**config.mk**
```make
export PLATFORM = asap7
export DESIGN_NAME = pool_engine
export DESIGN_NICKNAME = d
export VERILOG_FILES = /design/src/rtl/pool_pkg.sv /design/src/rtl/pool_lane.sv /design/src/rtl/pool_engine.sv
export SDC_FILE = /design/constraint.sdc
export NUM_CORES = 2
export LEC_CHECK = 0
export ABC_AREA = 1
export BUFFER_PORTS_ARGS = -buffer_cell BUFx2_ASAP7_75t_R
export CAP_MARGIN = 10
export CORE_MARGIN = 0.5
export CORE_UTILIZATION = 70
export CORNER = WC
export DETAILED_ROUTE_END_ITERATION = 12
export PLACE_DENSITY = 0.95
export SLEW_MARGIN = 10
export SYNTH_ARGS = -nofsm -noshare
export SYNTH_HDL_FRONTEND = slang
export SYNTH_SLANG_ARGS = --single-unit
export TNS_END_PERCENT = 30
```
**constraint.sdc**
```tcl
# times in ps, capacitances in fF
create_clock -name clk -period 4290 [get_ports clk]
set_input_delay 0 -clock clk [delete_from_list [all_inputs] [get_ports clk]]
set_output_delay 0 -clock clk [all_outputs]
set_load 2 [all_outputs]
```
**src/rtl/pool_pkg.sv**
```systemverilog
// Shared types and constants for the pooling engine: FSM states, mode
// encodings, reciprocal fraction width and a constant-safe clog2.
package pool_pkg;

  typedef enum logic [1:0] {
    IDLE,
    ACC,
    SCALE,
    OUT
  } state_t;

  localparam logic MODE_MAX = 1'b0;
  localparam logic MODE_AVG = 1'b1;

  localparam int unsigned FRAC_W = 16;

  function automatic int unsigned clog2(input int unsigned value);
    int unsigned result;
    result = 0;
    for (int unsigned i = 0; i < 32; i++) begin
      if ((32'd1 << i) < value) result = i + 1;
    end
    return result;
  endfunction

endpackage

```
**src/rtl/pool_lane.sv**
```systemverilog
// One pooling channel: running max/sum accumulator plus the scale stage that
// turns the accumulator into a DATA_W result (truncate for max, scaled and
// rounded for average).
module pool_lane
  import pool_pkg::*;
#(
  parameter int unsigned DATA_W = 16,
  parameter int unsigned ACC_W  = 20
) (
  input  logic              clk,
  input  logic              rst,
  input  logic              beat,
  input  logic              first,
  input  logic              scale,
  input  logic              mode,
  input  logic [DATA_W-1:0] x,
  input  logic [FRAC_W-1:0] recip,
  output logic [DATA_W-1:0] result
);

  localparam int unsigned P_W = ACC_W + FRAC_W + 1;
  localparam logic signed [P_W-1:0] HALF   = P_W'(1) << (FRAC_W - 1);
  localparam logic signed [P_W-1:0] SAT_HI = P_W'((1 << (DATA_W - 1)) - 1);
  localparam logic signed [P_W-1:0] SAT_LO = ~SAT_HI;

  logic signed [ACC_W-1:0] acc;
  logic signed [ACC_W-1:0] x_ext;
  logic signed [ACC_W-1:0] acc_next;
  logic signed [P_W-1:0]   prod;
  logic signed [P_W-1:0]   rounded;
  logic signed [P_W-1:0]   shifted;
  logic        [DATA_W-1:0] scaled;

  always_comb begin
    x_ext = {{(ACC_W - DATA_W){x[DATA_W-1]}}, x};
    if (first) begin
      acc_next = x_ext;
    end else if (mode == MODE_AVG) begin
      acc_next = acc + x_ext;
    end else begin
      acc_next = (x_ext > acc) ? x_ext : acc;
    end
  end

  // Reciprocal is unsigned Q0.16, so it is zero-extended before the signed multiply.
  always_comb begin
    prod    = P_W'(acc) * P_W'($signed({1'b0, recip}));
    rounded = prod + HALF;
    shifted = rounded >>> FRAC_W;
    if (shifted > SAT_HI) begin
      scaled = SAT_HI[DATA_W-1:0];
    end else if (shifted < SAT_LO) begin
      scaled = SAT_LO[DATA_W-1:0];
    end else begin
      scaled = shifted[DATA_W-1:0];
    end
  end

  always_ff @(posedge clk or posedge rst) begin
    if (rst) begin
      acc    <= '0;
      result <= '0;
    end else begin
      if (beat) acc <= acc_next;
      if (scale) result <= (mode == MODE_AVG) ? scaled : acc[DATA_W-1:0];
    end
  end

endmodule

```
**src/rtl/pool_engine.sv**
```systemverilog
// Pooling engine: shared window/output FSM driving LANES parallel pool_lane
// channels; one reduced result per streamed window.
module pool_engine
  import pool_pkg::*;
#(
  parameter  int unsigned DATA_W = 16,
  parameter  int unsigned LANES  = 4,
  parameter  int unsigned K_MAX  = 3,
  parameter  int unsigned CNT_W  = 16,
  localparam int unsigned WL_W   = clog2(K_MAX * K_MAX + 1)
) (
  input  logic                    clk,
  input  logic                    rst,
  input  logic                    cfg_start,
  input  logic                    cfg_mode,
  input  logic [WL_W-1:0]         cfg_win_len,
  input  logic [CNT_W-1:0]        cfg_out_count,
  input  logic [FRAC_W-1:0]       cfg_recip,
  output logic                    busy,
  output logic                    done,
  input  logic                    in_valid,
  output logic                    in_ready,
  input  logic [LANES*DATA_W-1:0] in_data,
  output logic                    out_valid,
  input  logic                    out_ready,
  output logic [LANES*DATA_W-1:0] out_data
);

  localparam int unsigned ACC_W = DATA_W + clog2(K_MAX * K_MAX);

  state_t            state;
  logic              mode_q;
  logic [WL_W-1:0]   win_len_q;
  logic [CNT_W-1:0]  out_count_q;
  logic [FRAC_W-1:0] recip_q;
  logic [WL_W-1:0]   elem_cnt;
  logic [CNT_W-1:0]  win_cnt;

  logic beat;
  logic first;
  logic last_beat;
  logic scale;
  logic last_window;

  always_comb begin
    beat        = (state == ACC) && in_valid && in_ready;
    first       = beat && (elem_cnt == '0);
    last_beat   = (elem_cnt + WL_W'(1)) == win_len_q;
    scale       = (state == SCALE);
    last_window = (win_cnt + CNT_W'(1)) == out_count_q;
  end

  always_ff @(posedge clk or posedge rst) begin
    if (rst) begin
      state       <= IDLE;
      mode_q      <= MODE_MAX;
      win_len_q   <= '0;
      out_count_q <= '0;
      recip_q     <= '0;
      elem_cnt    <= '0;
      win_cnt     <= '0;
      busy        <= 1'b0;
      done        <= 1'b0;
      in_ready    <= 1'b0;
      out_valid   <= 1'b0;
    end else begin
      done <= 1'b0;
      case (state)
        IDLE: begin
          if (cfg_start) begin
            mode_q      <= cfg_mode;
            win_len_q   <= (cfg_win_len == '0) ? WL_W'(1) : cfg_win_len;
            out_count_q <= cfg_out_count;
            recip_q     <= cfg_recip;
            elem_cnt    <= '0;
            win_cnt     <= '0;
            // An empty layer completes immediately without visiting ACC.
            if (cfg_out_count == '0) begin
              done <= 1'b1;
            end else begin
              busy     <= 1'b1;
              in_ready <= 1'b1;
              state    <= ACC;
            end
          end
        end
        ACC: begin
          if (beat) begin
            elem_cnt <= elem_cnt + WL_W'(1);
            if (last_beat) begin
              in_ready <= 1'b0;
              state    <= SCALE;
            end
          end
        end
        SCALE: begin
          out_valid <= 1'b1;
          state     <= OUT;
        end
        OUT: begin
          if (out_ready) begin
            out_valid <= 1'b0;
            elem_cnt  <= '0;
            win_cnt   <= win_cnt + CNT_W'(1);
            if (last_window) begin
              busy  <= 1'b0;
              done  <= 1'b1;
              state <= IDLE;
            end else begin
              in_ready <= 1'b1;
              state    <= ACC;
            end
          end
        end
        default: state <= IDLE;
      endcase
    end
  end

  for (genvar g = 0; g < LANES; g++) begin : g_lane
    pool_lane #(
      .DATA_W (DATA_W),
      .ACC_W  (ACC_W)
    ) u_lane (
      .clk    (clk),
      .rst    (rst),
      .beat   (beat),
      .first  (first),
      .scale  (scale),
      .mode   (mode_q),
      .x      (in_data[g*DATA_W +: DATA_W]),
      .recip  (recip_q),
      .result (out_data[g*DATA_W +: DATA_W])
    );
  end

endmodule

```
### Yosys cells after proc, flatten, opt, wreduce, memory -nomap -nowiden

Index checks and enable logic that the tools add are counted.

| word-level totals | value |
|---|---|
| register bits after elaboration | 207 |
| bits of input ports | 106 |
| logic and storage cells | 138 |

| cells by class | value |
|---|---|
| $mul | 4 |
| reductions and logical operators | 25 |
| eq/ne operators | 12 |
| muxes and demuxes | 56 |
| order comparisons | 12 |
| $add $sub $neg | 10 |

Operators with widths:

| kind | number |
|---|---|
| $mux W20 | 12 |
| $mux W16 | 14 |
| $add A37 B17 Y37 const B | 4 |
| $mul A20 B17 Y37 | 4 |
| $gt A21 B16 Y1 const B | 4 |
| $lt A21 B16 Y1 const B | 4 |
| $add A20 B16 Y20 | 4 |
| $gt A16 B20 Y1 | 4 |
| $pmux W16 S2 | 1 |
| $add A16 B1 Y16 const B | 1 |
| $eq A16 B16 Y1 | 1 |
| $logic_not A16 Y1 | 1 |
| $mux W4 | 4 |
| $reduce_bool A3 Y1 | 5 |
| $mux W1 | 14 |
| $ne A2 B2 Y1 const B | 7 |
| $pmux W4 S3 | 1 |
| $reduce_and A2 Y1 | 6 |
| $mux W2 | 5 |
| $reduce_and A5 Y1 | 2 |
| $logic_not A4 Y1 | 2 |
| $pmux W2 S4 | 1 |
| $reduce_and A7 Y1 | 1 |
| $pmux W1 S2 | 3 |
| other kinds (10) | 14 |

### Depth between registers and ports, before layout

| logic depth | value |
|---|---|
| depth after elaboration | 6 |
| mapped depth | 35 |
| gate-level depth less buffers | 28 |

### Modules after synthesis

From an unflattened synthesis, not the netlist that was laid out.

| second synthesis, totals | value |
|---|---|
| cell total of the unflattened synthesis | 9302 |
| area, all modules | 991.323 um^2 |

By module, submodules not included:

| module | cells each | sequential area each (um^2) | area each (um^2) | instances |
|---|---|---|---|---|
| pool_lane (g_lane[1].u_lane ...) | 2261 | 13.647 | 237.027 | 2 |
| pool_lane (g_lane[3].u_lane) | 2198 | 13.647 | 231.778 | 1 |
| pool_lane (g_lane[0].u_lane) | 2163 | 13.647 | 229.008 | 1 |
| pool_engine | 419 | 23.882 | 56.483 | 1 |

### Worst setup path after synthesis

No wires, ideal clock.

| timing | value |
|---|---|
| kind | reg2reg |
| from | register recip_q[6] |
| to | register g_lane[2].u_lane.result[5] |
| required time | 4253.5 ps |
| path slack | 2674.7 ps |
| library setup time | 36.5 ps |
| arrival | 1578.9 ps |
| stages on the path, launching flop included | 29 |
| path through | DFFASRHQNx1 > BUFx6f > BUFx2 > BUFx2 > BUFx2 > BUFx2 > NOR2x1 > FAx1 > XOR2x2 > XOR2x2 > FAx1 > FAx1 > INVx1 > FAx1 > INVx1 > FAx1 > XOR2x2 > AND2x2 > AND2x2 > AO221x2 > AOI21x1 > INVx2 > AO21x2 > AOI21x1 > XNOR2x2 > OAI21x1 > BUFx6f > NOR2x1 > OAI21x1 |

| on the way | value |
|---|---|
| cells in the longest elaborated chain, start to end | 6 |
| elaborated cells between the ends (all ways) | 7 |
| classes of those cells | add/sub (1); mul (1); order compare (2); mux (3) |

RTL lines:

| element | RTL line | source |
|---|---|---|
| start, declared | pool_engine.sv:35 | `logic [FRAC_W-1:0] recip_q;` |
| start signal, assigned | pool_engine.sv:74 | `recip_q <= cfg_recip;` |
| $mul A20 B17 Y37 * | pool_lane.sv:47 | `prod = P_W'(acc) * P_W'($signed({1'b0, recip}));` |
| $add A37 B17 Y37 * | pool_lane.sv:48 | `rounded = prod + HALF;` |
| $lt A21 B16 Y1 | pool_lane.sv:52 | `end else if (shifted < SAT_LO) begin` |
| $mux W16 | pool_lane.sv:52 |  |
| $mux W16 * | pool_lane.sv:50 | `if (shifted > SAT_HI) begin` |
| $mux W16 * | pool_lane.sv:65 | `if (scale) result <= (mode == MODE_AVG) ? scaled : acc[DATA_W-1:0];` |
| end signal, assigned | pool_lane.sv:65 |  |
| end, declared | pool_lane.sv:18 | `output logic [DATA_W-1:0] result` |

Every way passes the cells marked *; elsewhere a longest branch is shown, timed or not.
A chain may end at the register's enable or synchronous reset.

### Worst setup path in the final report

| timing | value |
|---|---|
| from | register recip_q[5] |
| to | register g_lane[2].u_lane.result[1] |

Same word-level chain as after synthesis.

==> metrics.csv <==
metric;value;unit
status;complete, no violations;
m2_length;5440;um
n_antenna_cell;0;
yosys_warnings;1;
synth_area_leader_cell;FAx1;
hold_path_class;input port to register;
drc_errors;0;
path_class;register to register;
grt_pass1_wl;41700;um
critPathTopFamily;adder cells;
numCtsBuffers;16;
synth_area;952;um2
ys.flop_type;DFFASRHQNx1;
synth_area_leaders;FAx1, NOR2x1, XOR2x2, INVx1, DFFASRHQNx1;
cp_data_required_time;4384;ps
viasPerCell;8.11;
dr.pass1.iters;6;
path_cells;INVx2, BUFx2, AND3x1, INVx1, OA211x2, AO21x1, FAx1, FAx1, FAx1, INVx1, FAx1, XOR2x2, AND2x2, AO32x1, AO21x1, AOI21x1, XNOR2x2, OAI21x1, NOR2x1, OAI21x1;
die_area;0.00143;mm2
num-fill-cells;4541;
r2r_slack;2401;ps
multi_input_area;734;um2
tns;0;ps
cp-start-kind;register;
worst_pin_slew;288;ps
avgSynthCellArea;0.108;um2
synthDistinctLibCells;52;
grt_max_degree;76;
cts_setup_buffers;0;
max_stage_delay;181;ps
core-area;0.00135;mm2
synth_top_cell_area_share;22.8;%
wl_m3;14400;um
critPathBufInv;4;
place_congestion;0.645;
cts_tree;done;
routed-wl-m4;5020;um
synthCells;8806;
clock_latency;142;ps
holdBufCountCts;400;
htreeDepth;1;
crit_path_end_kind;register;
io_buffer_count;173;
slew_headroom;10.1;%
final_layout_size_suffix_gt1_share;25.5;%
drv_cap;0;
yosysMostFrequentCell;INVx1;
synth-seq-area-share;8.25;%
cp_max_fo;21;
clkSinkCount;207;
path_clk_slew;28;ps
max_freq;0.529;GHz
die_width;37.9;um
clock-skew-final;21.1;ps
min_period;1889;ps
initial_utilization;70.4;%
io_pins;174;
rsz0062_at_grt;no;
clockBufferDepth;3;
initialDrtViolationCount;2246;
finalSetupViolations;0;
place_hpwl;18900;um
wl_per_cell;2.88;um
final_nets;10400;
grt_pass1_vias;77200;
fp-row-count;136;
layout-area-overhead-vs-synth;4.31;%
slowest_stage;FAx1;
globalRouteTotalUtil;23.0;%
slew_viol_final;0;
finalCritPeriodShare;44.0;%
antenna_left;0;
seqCellArea;78.5;um2
wirelength;27700;um
die_y;37.9;um
arrival;1983;ps
gr-total-overflow;0;
root_buffer;BUFx8;
cp_common_cell;FAx1;
ys_ff_latch;207;
hold_violations;0;
netlist_top_cells_count;INVx1, NOR2x1, FAx1;
num_vias;77900;
async_flop_share;100;%
[tightest hold or removal path, stage by stage]
cell and delay, ps:
BUFx2 23, BUFx2 26, BUFx2 28, BUFx2 30, AO21x1 34, BUFx2 29
[state kept, by name (all words and copies together) (netlist names)]
name	count
g_lane.u_lane.result	64
busy	1
out_count_q	16
mode_q	1
g_lane.u_lane.acc	80
win_cnt	16
out_valid	1
state	2
elem_cnt	4
done	1
recip_q	16
win_len_q	4
in_ready	1
[metrics by stage]
| stage | hold slack, ps | area (um2) | worst slack [ps] | std cells | utilization, % |
|---|---|---|---|---|---|
| after floorplan | 7.99 | 961 | 2675 | 9012 | - |
| after global placement | 36.7 | 956 | 2546 | 9182 | 70.7 |
| after detailed placement | 36.7 | 956 | 2485 | 9182 | 70.7 |
| after CTS | 0.0950 | 993 | 2462 | 9610 | 73.4 |
| after global routing | 2.51 | 993 | 2381 | 9613 | 73.4 |
| final | 1.99 | 993 | 2401 | 9613 | 73.4 |
[worst paths after layout]
kind                         startpoint                          to  cells past startpoint
max reg2reg                  recip_q[5]  g_lane[2].u_lane.result[1]                     20
min reg2reg                    in_ready                    in_ready                      1
max                          recip_q[5]  g_lane[2].u_lane.result[1]                     20
max in group asynchronous           rst  g_lane[0].u_lane.result[9]                      8
min in group asynchronous           rst     g_lane[3].u_lane.acc[2]                      7
min                        cfg_recip[3]                  recip_q[3]                      6
[per-layer routing]
layer / vias up / part of all wire (%) / global-route usage (%)
M1: 24200 / - / -
M7: - / 0.29 / 0.652
M3: 10300 / 52 / 50.6
M2: 40800 / 20 / 41.2
M6: 32 / 0.40 / 0.261
M5: 127 / 9.7 / 12.5
M4: 2487 / 18 / 7.72
[layout by cell type (no fill, tap or decap), types with 7 or more instances in the layout]
cell         Yosys  final
OAI22x1         10     10
AOI22x1         26     26
AOI221x1        30     30
AO32x1         115    115
XNOR2x2        120    120
OA22x2           7      7
OR4x1           15     15
TIEHIx1          1    207
OR2x2           17     17
AND3x1          77     77
BUFx3           26      8
AND4x1          10     10
OA21x2         100    100
AND2x2         487    487
MAJx2           45     45
BUFx5            5     22
AOI21x1        216    216
XOR2x2         739    739
AO22x1          30     30
OAI21x1        199    199
NAND2x2         31     31
BUFx16f          0     14
XOR2x1           9      9
BUFx2          419    686
NOR2x2          19     19
FAx1          1061   1061
NOR3x1          11     11
AO21x1         454    454
NAND2x1        256    256
NAND3x1         30     30
DFFASRHQNx1    207    207
AO221x1         23     23
NOR2x1        1614   1614
OR3x1           55     55
OA211x2         17     17
INVx1         2242   2235
INVx2           20     24
[logic make-up (layout without fill, tap and decap cells)]
logic type | Yosys count | in the layout | synth area share [%]
xor+xnor | 873 | 873 | 14.7
flops | 207 | 207 | 8.25
simple gates | 2632 | 2632 | 24.9
compound gates | 1234 | 1234 | 14.1
other cells | 1 | 207 | 0.00460
buf+inv | 2753 | 3013 | 14.6
fa+ha+maj | 1106 | 1106 | 23.4
[layout make-up]
cell class,instances,area share (%)
clock inverter,9,0.189
tie,207,0.912
timing repair buffer,720,5.43
clock buffer,19,0.543
tap,341,1.00
inverter,2265,10.0
sequential,207,7.90
multi-input combinational,5845,74.0
Power is left out: the tool's default activity adds up to more than one toggle a clock period on the data nets, which glitch-free logic cannot reach.
